`src/rtl/cpu_pkg.sv`:
```
// Shared CPU front-end definitions: datapath widths, reset vector and the
// {inst, pc} entry carried through the fetch queue.
package cpu_pkg;

    localparam int AddrWidth = 32;
    localparam int InstWidth = 32;

    localparam logic [AddrWidth-1:0] ResetVec = '0;

    typedef struct packed {
        logic [InstWidth-1:0] inst;
        logic [AddrWidth-1:0] pc;
    } fetch_entry_t;

endpackage

```
`src/rtl/fetch_inst_queue.sv`:
```
// DEPTH-entry synchronous FIFO holding fetched {inst, pc} entries.
// Clear empties the queue in one cycle and wins over push/pop.
module fetch_inst_queue
    import cpu_pkg::*;
#(
    parameter int  DEPTH   = 2,
    parameter type entry_t = fetch_entry_t,
    localparam int PTR_W   = (DEPTH > 1) ? $clog2(DEPTH) : 1,
    localparam int CNT_W   = $clog2(DEPTH + 1)
) (
    input  logic             clk,
    input  logic             reset_,
    input  logic             clear,
    input  logic             push,
    input  entry_t           push_data,
    input  logic             pop,
    output entry_t           head,
    output logic [CNT_W-1:0] count
);

    entry_t           mem [DEPTH];
    logic [PTR_W-1:0] wr_ptr;
    logic [PTR_W-1:0] rd_ptr;
    logic             do_push;
    logic             do_pop;

    assign do_pop  = pop && (count != '0);
    // A full queue still accepts a push when the head leaves in the same cycle.
    assign do_push = push && ((count != CNT_W'(DEPTH)) || do_pop);

    always_ff @(posedge clk) begin
        if (reset_ || clear) begin
            wr_ptr <= '0;
            rd_ptr <= '0;
            count  <= '0;
        end else begin
            if (do_push) wr_ptr <= wr_ptr + PTR_W'(1);
            if (do_pop)  rd_ptr <= rd_ptr + PTR_W'(1);
            count <= count + CNT_W'(do_push) - CNT_W'(do_pop);
        end
    end

    always_ff @(posedge clk) begin
        if (do_push && !reset_ && !clear) begin
            mem[wr_ptr] <= push_data;
        end
    end

    assign head = mem[rd_ptr];

endmodule

```
`src/rtl/fetch_unit.sv`:
```
// Instruction-fetch front end: sequential PC generation, one request per cycle
// to a blocking 1-cycle I-cache, queued delivery to the decoder, backend redirect.
module fetch_unit
    import cpu_pkg::*;
#(
    parameter int              ADDR      = AddrWidth,
    parameter int              INST      = InstWidth,
    parameter int              DEPTH     = 2,
    parameter logic [ADDR-1:0] RESET_VEC = ADDR'(ResetVec)
) (
    input  logic            clk,
    input  logic            reset_,
    output logic            ic_e,
    output logic [ADDR-1:0] ic_pc,
    input  logic [INST-1:0] ic_inst,
    input  logic            ic_miss,
    output logic            dec_valid,
    output logic [INST-1:0] dec_inst,
    output logic [ADDR-1:0] dec_pc,
    input  logic            dec_stall,
    input  logic            flush,
    input  logic [ADDR-1:0] flush_target
);

    localparam int              CNT_W     = $clog2(DEPTH + 1);
    localparam logic [CNT_W:0]  DEPTH_OCC = (CNT_W + 1)'(DEPTH);
    localparam logic [ADDR-1:0] PC_STEP   = ADDR'(INST / 8);

    typedef struct packed {
        logic [INST-1:0] inst;
        logic [ADDR-1:0] pc;
    } entry_t;

    logic [ADDR-1:0]  pc;
    logic [ADDR-1:0]  req_pc;
    logic             inflight;

    logic             resp_hit;
    logic             resp_miss;
    logic             pop;
    logic [CNT_W:0]   occ_next;
    logic             credit;
    logic             issue;

    logic             q_push;
    entry_t           q_push_data;
    entry_t           q_head;
    logic [CNT_W-1:0] q_count;

    assign resp_hit  = inflight && !ic_miss;
    assign resp_miss = inflight && ic_miss;

    assign dec_valid = (q_count != '0);
    assign pop       = dec_valid && !dec_stall;

    // Entries committed after this cycle: buffered ones plus the in-flight one
    // (which either lands in the queue now or stays outstanding on a miss).
    assign occ_next  = {1'b0, q_count} + (CNT_W + 1)'(inflight) - (CNT_W + 1)'(pop);
    assign credit    = (occ_next < DEPTH_OCC);

    assign issue     = !reset_ && !flush && (resp_miss || credit);
    assign ic_e      = issue;
    assign ic_pc     = resp_miss ? req_pc : pc;

    assign q_push           = resp_hit && !flush;
    assign q_push_data.inst = ic_inst;
    assign q_push_data.pc   = req_pc;

    assign dec_inst  = dec_valid ? q_head.inst : '0;
    assign dec_pc    = dec_valid ? q_head.pc   : '0;

    always_ff @(posedge clk) begin
        if (reset_) begin
            pc       <= RESET_VEC;
            req_pc   <= RESET_VEC;
            inflight <= 1'b0;
        end else if (flush) begin
            pc       <= flush_target;
            inflight <= 1'b0;
        end else if (resp_miss) begin
            // Cache holds the missed request; it was re-presented this cycle.
            inflight <= 1'b1;
        end else if (issue) begin
            req_pc   <= pc;
            pc       <= pc + PC_STEP;
            inflight <= 1'b1;
        end else begin
            inflight <= 1'b0;
        end
    end

    fetch_inst_queue #(
        .DEPTH   (DEPTH),
        .entry_t (entry_t)
    ) u_queue (
        .clk       (clk),
        .reset_    (reset_),
        .clear     (flush),
        .push      (q_push),
        .push_data (q_push_data),
        .pop       (pop),
        .head      (q_head),
        .count     (q_count)
    );

endmodule

```
`config.mk`:
```
export PLATFORM = asap7
export DESIGN_NAME = fetch_unit
export DESIGN_NICKNAME = d
export VERILOG_FILES = /design/src/rtl/cpu_pkg.sv /design/src/rtl/fetch_inst_queue.sv /design/src/rtl/fetch_unit.sv
export SDC_FILE = /design/constraint.sdc
export NUM_CORES = 1
export LEC_CHECK = 0
export BUFFER_PORTS_ARGS = -buffer_cell BUFx2_ASAP7_75t_R
export CORE_MARGIN = 1
export CORE_UTILIZATION = 42
export CORNER = BC
export CTS_CLUSTER_DIAMETER = 25
export DETAILED_ROUTE_END_ITERATION = 10
export GPL_TIMING_DRIVEN = 0
export HOLD_SLACK_MARGIN = 2.0
export SLEW_MARGIN = 15
export SYNTH_ARGS = -nofsm -noshare
export SYNTH_HDL_FRONTEND = slang
export SYNTH_SLANG_ARGS = --single-unit
```
`constraint.sdc`:
```
# times in ps, capacitances in fF
create_clock -name clk -period 520 [get_ports clk]
set_clock_uncertainty 15 [all_clocks]
set_input_delay 0 -clock clk [delete_from_list [all_inputs] [get_ports clk]]
set_output_delay 0 -clock clk [all_outputs]
set_load 0.5 [all_outputs]
```
==> metrics, run 1 <==
status=finished, final reports clean; Max-Cap Viols=0; syn_nets=1,181; first-pass GRT wire length=5490 µm; Std-Cell Rows=67; RSZ-0062 raised after global routing=false; Leak Pwr=129 nW; routability cong.=0.544; largest net degree at the start of global routing=18; register area share after synthesis=41.3%; Mapped Avg Cell Area=0.126 µm²; clock latency at the later pin of the worst-skew pair=66 ps; Hold Fails Final Rpt=0; final instance area=193 µm²; CTS tree=built; router iterations before antenna repair=4; Worst-Margin Slew=53.1 ps; Layout area overhead=37.8%; ANT cells=0; Hold Crit Class=in2reg; Filler cells=1,767; PostCTS Resize Cnt=0; Port-buffer cells=164; CTS max path bufs=2; Cell Area, Placed=156 µm²; HPWL Detailed=2500 µm; clk sinks=198; CTS hold repair buffers=289; Die ar.=410 µm²; Worst Setup Start Kind=register; Final Non-Filler Cells=1,858; Cell variety after synth=35; period utilisation layout=55.2%; most frequent cells in the layout=BUFx2 (660), DFFHQNx1 (198), NAND2x1 (168); DIE HEIGHT=20.3 µm; Vias/cell=6.57; min Tclk post-route=287 ps; GR Util All Layers=10.5%; H-tree levels=4; vias in the first global route=10,800; Critical Path AT=272 ps; die width=20.3 µm; ys async rst share=0%; setup bufs post-CTS=0; crit path kind=reg2out; Layout Nets=1,780; area of the multi-input gates=69.9 µm²; commonest non-fill, non-tap cell in the layout=BUFx2; DRC Markers=0; CTS Buf Count=17; P per Cell Area=8220 mW/mm²; Boundary Pins=167; share of layout cells above drive strength 1=56.1%; Max Fclk=3480 MHz; setup tns final=0 ps; Seq cells post-synth=198; VDD IR max=3.97 mV; remaining global-route overflow=0; via count=12,200; final wirelength=3680 µm; setup violators final=0; Yosys warnings=1; placed insts=1,410; Starting Density=42.5%; crit-path max FO=10; synthesized cell area=140 µm²; routed length per instance=1.98 µm; Iteration-0 DRC Markers=191; Req. time, crit path=505 ps; Pins Over Slew Limit=0; clock slew at reported path FFs=18 ps; Top FF cell, synth=DFFHQNx1; FF/Latch Area=57.7 µm²; root buf cell=BUFx4; Gate Count Post-Synth=1,112; CORE AREA=329 µm²; Slew Limit Headroom=83.4%; Routed Antenna Nets=0; Crit. End Element=primary output
## routing by layer
layer  wire [µm]  up-vias  global-route usage [%]
M1             -     4948                       -
M2          1450     6563                    23.9
M3          1850      609                    21.8
M4           292       89                    2.65
M5            80        0                    2.21
M6             0        0                       0
M7             0        -                       0
## synth_stat cells, drive strengths merged (2+ instances only)
| cell type | instances | area share [%] |
|---|---|---|
| AND2 | 41 | 2.6 |
| AND3 | 27 | 1.7 |
| AO21 | 82 | 5.1 |
| AO22 | 12 | 1.1 |
| AO221 | 3 | 0.31 |
| AO32 | 20 | 1.7 |
| AOI21 | 26 | 2.2 |
| AOI211 | 5 | 0.63 |
| AOI22 | 2 | 0.21 |
| BUF | 96 | 5.3 |
| DFFHQN | 198 | 41 |
| INV | 113 | 3.5 |
| NAND2 | 169 | 11 |
| NOR2 | 58 | 3.6 |
| OA21 | 97 | 7.1 |
| OA211 | 102 | 8.5 |
| OAI21 | 5 | 0.42 |
| OR2 | 7 | 0.46 |
| OR3 | 26 | 1.7 |
| OR4 | 8 | 0.58 |
| OR5 | 5 | 0.42 |
| XNOR2 | 4 | 0.46 |
| XOR2 | 2 | 0.23 |
## metrics by stage
step / worst slack, ps / power, mW / hold slack (ps) / util (%)
after global routing: 223 / 1.62 / 2.32 / 58.6
after CTS: 234 / 1.57 / -56.9 / 55.8
final: 233 / 1.59 / 3.46 / 58.6
after detailed placement: 265 / 0.992 / 0.832 / 47.3
after global placement: 265 / 0.990 / 1.20 / 47.3
after floorplan: 282 / 0.943 / -12.7 / -
## path summary, 6_finish.rpt
| path | start | to | slack [ps] | depth (start not counted) |
|---|---|---|---|---|
| hold reg to reg | u_queue.mem[0][20]$_DFFE_PP_ | u_queue.mem[0][20]$_DFFE_PP_ | 23 | 1 |
| setup reg to reg | u_queue.count[1]$_SDFF_PP0_ | pc[17]$_SDFFE_PP0P_ | 249 | 10 |
| hold / removal | flush_target[12] | pc[12]$_SDFFE_PP0P_ | 3 | 8 |
| setup / recovery | inflight$_SDFF_PP0_ | ic_pc[20] | 233 | 8 |
## state kept, by name, summed over array words and instances (netlist names), named ones only
name / flops
u_queue.rd_ptr: 1
req_pc: 32
inflight: 1
u_queue.count: 2
u_queue.mem: 128
pc: 32
u_queue.wr_ptr: 1
## report_power, final
group,internal (mW),switching (mW)
clock,0.304,0.232
combinational,0.194,0.118
sequential,0.679,0.0575
total,1.18,0.408
## worst max-delay path, cell delays in order, from the launching register on
cell and delay (ps):
DFFHQNx1 37, BUFx3 21, INVx1 21, AND2x2 22
BUFx2 25, BUFx2 34, NAND2x1 14, OA21x2 18
BUFx2 13
## kinds of logic (layout without fill, tap and decap cells)
family,Yosys count,count (layout),synth area share [%]
AOI/OAI and AO/OA,354,354,27.2
and+or+nand+nor,345,345,22.0
buffers and inverters,209,821,8.81
DFF,198,198,41.3
xor gates and xnor gates,6,6,0.688
## final cells by class
type,instances,area share [%]
multi-input cells,705,36.2
flip-flops and latches,198,29.9
repair buffers,580,21.9
plain buffers,96,3.82
clock buffers,24,2.79
inverters,113,2.57
well taps,134,2.03
clock inverters,8,0.726
No activity file was read; power rests on OpenSTA's default activity.
==> run 2: changes to the inputs <==
PLACE_DENSITY = 0.66   (was not set)
clock period = 260 ps   (was 520 ps; I/O delays follow)
==> metrics, run 2 (synthesis gave the netlist of run 1 again) <==
Vias/cell=6.80; Starting Density=42.5%; reg-to-reg slack, setup=4 ps; Crit. End Element=register; clock latency at the later pin of the worst-skew pair=65 ps; M3 usage=22.6%; CP max-delay cell=DFFHQNx1; Hold Crit Class=in2reg; Leak Pwr=127 nW; DIE HEIGHT=20.3 µm; Req. time, crit path=300 ps; CORE AREA=329 µm²; Pins Over Slew Limit=0; CP peak stage delay=48 ps; Reg2Reg Depth=6; CTS tree=built; setup violators final=0; Hold Fails Final Rpt=0; largest net degree at the start of global routing=17; Routed Antenna Nets=0; Filler cells=1,616; remaining global-route overflow=0; via count=12,400; Critical Path AT=296 ps; GRT M4 Usage=3.22%; Slew Limit Headroom=84.1%; period utilisation layout=98.6%; final wirelength=3790 µm; clk sinks=198; Setup Slack @ Placement=5.22 ps; most frequent cells in the layout=BUFx2 (622), DFFHQNx1 (198), NAND2x1 (168); HPWL Detailed=2480 µm; Iteration-0 DRC Markers=254; clock slew at reported path FFs=15 ps; share of layout cells above drive strength 1=55.4%; Die ar.=410 µm²; ANT cells=0; DRC Markers=0; root buf cell=BUFx4; setup tns final=0 ps; FF-to-FF Start=pc[6]$_SDFFE_PP0P_; min Tclk post-route=256 ps; Port-buffer cells=164; final worst slack=3.76 ps; commonest non-fill, non-tap cell in the layout=BUFx2; hold path start=dec_stall; cell internal pwr=2.27 mW; CTS Buf Count=17; die width=20.3 µm; max FFs per register=128; routability cong.=0.550; first-pass GRT wire length=5580 µm; busiest grt layer=M2; Std-Cell Rows=67; Worst-Margin Slew=50.9 ps; status=finished, final reports clean; Layout area overhead=35.7%; Comb pwr share=20.0%; GR Util All Layers=10.5%; CTS max path bufs=2; Max-Cap Viols=0; VDD IR max=6.65 mV; Worst Setup Start Kind=register; vias in the first global route=10,900; Layout Nets=1,749; Most Frequent Cell on Critical Path=OR5x1; router iterations before antenna repair=4; sequential share of power=48.1%; crit-path max FO=5; M2 usage=23.1%; Reg-to-Reg End=pc[28]$_SDFFE_PP0P_; register with the most flip-flops=u_queue.mem; top flop regs=u_queue.mem: 128 flops, pc: 32 flops, req_pc: 32 flops; crit path kind=reg2reg; H-tree levels=4; Sw Ratio=26.0%; P per Cell Area=16,100 mW/mm²; hold path cells=7; routed length per instance=2.07 µm; Max Fclk=3900 MHz; RSZ-0062 raised after global routing=false; sw power=797 µW; worst path cell trace=OR5x1, OR3x2, OR4x1, OR5x1, AO221x1, AOI21x1; Boundary Pins=167; clock group share of total power=31.9%
-- run 2: cell type report --
class | instances | area (µm²) | share of cell area (%)
Inverter | 113 | 4.97 | 2.62
Sequential cell | 198 | 57.7 | 30.4
Clock buffer | 23 | 4.78 | 2.52
Multi-Input combinational cell | 705 | 70.0 | 36.9
Tap cell | 134 | 3.91 | 2.06
Buffer | 95 | 7.51 | 3.95
Clock inverter | 7 | 0.875 | 0.461
Timing Repair Buffer | 550 | 40.1 | 21.1
-- run 2: per-stage QoR --
| step | instances | area, µm² | total power, mW | hold WS, ps | util, % |
|---|---|---|---|---|---|
| 6_report | 1825 | 190 | 3.06 | 3.59 | 57.7 |
| 5_1_grt | 1825 | 190 | 3.13 | 3.47 | 57.7 |
| 4_1_cts | 1730 | 183 | 3.03 | -50.2 | 55.5 |
| 3_5_place_dp | 1410 | 156 | 1.98 | 1.27 | 47.3 |
| 3_3_place_gp | 1410 | 156 | 1.98 | 1.15 | 47.3 |
| 2_1_floorplan | 1112 | 140 | 1.89 | -12.7 | - |
-- run 2: critical path: cells and delay by family (launching register included) --
kind / cells / cell delay, ps
AO/OA/AOI/OAI: 2 / 32
AND/OR/NAND/NOR: 4 / 148
flip-flops: 1 / 48
-- run 2: power groups by stage --
| stage | Clock [mW] | Sequential (mW) | Combinational (mW) |
|---|---|---|---|
| 2_1_floorplan | 0 | 1.50 | 0.386 |
| 3_3_place_gp | 0 | 1.51 | 0.470 |
| 3_5_place_dp | 0 | 1.51 | 0.473 |
| 4_1_cts | 0.983 | 1.47 | 0.572 |
| 5_1_grt | 1.01 | 1.48 | 0.640 |
| 6_report | 0.977 | 1.47 | 0.613 |
-- run 2: how the worst max path moves through the flow --
stage | cells after the start | slack, ps | start | endpoint
global placement | 8 | 5 | inflight$_SDFF_PP0_ | u_queue.mem[1][14]$_DFFE_PP_
CTS | 10 | 3 | u_queue.count[1]$_SDFF_PP0_ | pc[9]$_SDFFE_PP0P_
global route | 10 | 0.8 | u_queue.count[1]$_SDFF_PP0_ | pc[5]$_SDFFE_PP0P_
finish | 6 | 4 | pc[6]$_SDFFE_PP0P_ | pc[28]$_SDFFE_PP0P_
floorplan | 7 | 22 | pc[2]$_SDFFE_PP0P_ | pc[28]$_SDFFE_PP0P_
detailed placement | 8 | 5 | inflight$_SDFF_PP0_ | u_queue.mem[1][14]$_DFFE_PP_
-- run 2: layer usage --
metal  routed length [µm]  share of wire (%)  vias up
M7                      0                  0        -
M6                      0                  0        0
M5                     79                2.1        0
M4                    367                9.7      100
M3                   1960                 52      773
M2                   1380                 36     6659
M1                      -                  -     4884
-- run 2: what timing repair did --
action / in CTS / in global routing
setup buffers: 0 / 2
hold buffers: 291 / 93
setup endpoints to repair: 31 / 78
resized for setup: 7 / 5
endpoints found under the hold margin: 133 / 79
pin swaps: 0 / 4
==> run 3: changes to the inputs <==
CORE_UTILIZATION = 52   (was 42)
PLACE_DENSITY = 0.77   (was 0.66)
==> metrics, run 3 (synthesis gave the netlist of run 1 again) <==
final core occ=72.3%; Vias/cell=6.94; status=finished, final reports clean; Layout Nets=1,767; Std-Cell Rows=60; Crit. End Element=register; Leak Pwr=128 nW; VDD IR max=8.29 mV; Max Fclk=3860 MHz; Slew Limit Headroom=82.5%; vias in the first global route=11,200; reg-to-reg slack, setup=1 ps; HPWL Detailed=2330 µm; Req. time, crit path=299 ps; most frequent cells in the layout=BUFx2 (638), DFFHQNx1 (197), NAND2x1 (168); Die ar.=339 µm²; register with the most flip-flops=u_queue.mem; routed length per instance=2.07 µm; crit-path max FO=10; clock slew at reported path FFs=22 ps; Reg-to-Reg End=pc[14]$_SDFFE_PP0P_; CTS max path bufs=2; DRC Markers=0; cell internal pwr=2.32 mW; wire length on M4=406 µm; setup violators final=0; GR Util All Layers=12.2%; Hold Path Sink=pc[0]$_SDFFE_PP0P_; share of layout cells above drive strength 1=56.0%; WL M3=1990 µm; M2 Wirelength=1300 µm; root buf cell=BUFx4; Boundary Pins=167; CTS Buf Count=17; first-pass GRT wire length=5510 µm; commonest non-fill, non-tap cell in the layout=BUFx2; Hold Crit Class=in2reg; period utilisation layout=99.6%; Hold Fails Final Rpt=0; Starting Density=52.8%; H-tree levels=4; final instance area=192 µm²; max FFs per register=128; Worst-Margin Slew=55.9 ps; Comb pwr share=19.9%; Reg2Reg Depth=10; P per Cell Area=16,300 mW/mm²; sequential share of power=47.1%; Worst Setup Start Kind=register; min Tclk post-route=259 ps; Critical Path AT=298 ps; die width=18.4 µm; remaining global-route overflow=0; ANT cells=0; via count=12,700; DIE HEIGHT=18.4 µm; clock group share of total power=33.1%; Pins Over Slew Limit=0; Cell Area, Placed=155 µm²; Iteration-0 DRC Markers=244; largest net degree at the start of global routing=18; final wirelength=3800 µm; hold path cells=8; clk sinks=198; Max-Cap Viols=0; top flop regs=u_queue.mem: 128 flops, pc: 32 flops, req_pc: 32 flops; CTS tree=built; clock latency at the later pin of the worst-skew pair=72 ps; Layout area overhead=37.0%; Port-buffer cells=164; Sw Ratio=26.1%; crit path kind=reg2reg; sw power=817 µW; CORE AREA=265 µm²; Routed Antenna Nets=0; routability cong.=0.539; hold path start=flush_target[0]; router iterations before antenna repair=4; FF-to-FF Start=u_queue.count[1]$_SDFF_PP0_
run 3: cell count changes in the layout (fill, tap and decap cells not counted), moves of 2 or more:
cell | before | now
INVx6 | 2 | 0
INVx5 | 1 | 3
BUFx4f | 3 | 1
BUFx2 | 622 | 638
BUFx3 | 19 | 23
CKINVDCx5p33 | 1 | 3
run 3: worst max-delay path, cell delays in order (launching register included):
cell      delay (ps)
DFFHQNx1          34
BUFx2             22
OA211x2           33
AO21x1            17
BUFx3             20
NAND2x2           17
BUFx3             22
AO22x1            19
BUFx2             15
AO32x1            19
BUFx2             15
run 3: metal layers:
metal,global-route usage [%],part of all wire (%)
M5,1.84,2.8
M6,0,0
M3,26.7,52
M2,27.1,34
M7,0,0
M4,3.59,11
run 3: power groups by stage:
stage / Combinational [mW] / Sequential [mW] / Clock (mW)
4_1_cts: 0.570 / 1.47 / 1.03
6_report: 0.623 / 1.47 / 1.04
3_5_place_dp: 0.471 / 1.51 / 0
2_1_floorplan: 0.386 / 1.50 / 0
5_1_grt: 0.648 / 1.48 / 1.07
3_3_place_gp: 0.466 / 1.51 / 0
run 3: stage by stage:
| step | hold slack [ps] | total power [mW] | worst slack (ps) | setup TNS (ps) | std cells |
|---|---|---|---|---|---|
| 3_5_place_dp | 1.16 | 1.98 | 7.43 | 0 | 1396 |
| 5_1_grt | 2.87 | 3.20 | -6.98 | -8.39 | 1831 |
| 4_1_cts | -48.4 | 3.08 | 2.50 | 0 | 1716 |
| 3_3_place_gp | 1.05 | 1.98 | 6.85 | 0 | 1396 |
| 2_1_floorplan | -12.7 | 1.89 | 22.4 | 0 | 1112 |
| 6_report | 2.64 | 3.13 | 0.990 | 0 | 1831 |
run 3: final cells by class:
cell class / count / area, µm²
clock inverters: 9 / 1.49
well taps: 120 / 3.50
repair buffers: 568 / 41.5
plain buffers: 95 / 7.45
fillers: 1239 / 73.4
multi-input cells: 705 / 70.0
flip-flops and latches: 198 / 57.8
clock buffers: 23 / 5.06
inverters: 113 / 4.97
run 3: worst max path at each step:
stage                                    to  slack (ps)  cells after the start                   startpoint
2_1_floorplan           pc[28]$_SDFFE_PP0P_          22                      7           pc[2]$_SDFFE_PP0P_
6_report                pc[14]$_SDFFE_PP0P_           1                     10  u_queue.count[1]$_SDFF_PP0_
3_3_place_gp   u_queue.mem[1][14]$_DFFE_PP_           7                      8          inflight$_SDFF_PP0_
5_1_grt                 pc[14]$_SDFFE_PP0P_          -7                     10  u_queue.count[1]$_SDFF_PP0_
4_1_cts        u_queue.mem[1][12]$_DFFE_PP_           2                      8          inflight$_SDFF_PP0_
3_5_place_dp   u_queue.mem[1][12]$_DFFE_PP_           7                      8          inflight$_SDFF_PP0_
run 3: timing repair:
action,in CTS,in global routing
setup buffers,0,5
hold buffers,289,110
resized for setup,6,6
endpoints found under the setup margin,21,67
pin swaps,0,4
endpoints found under the hold margin,138,93
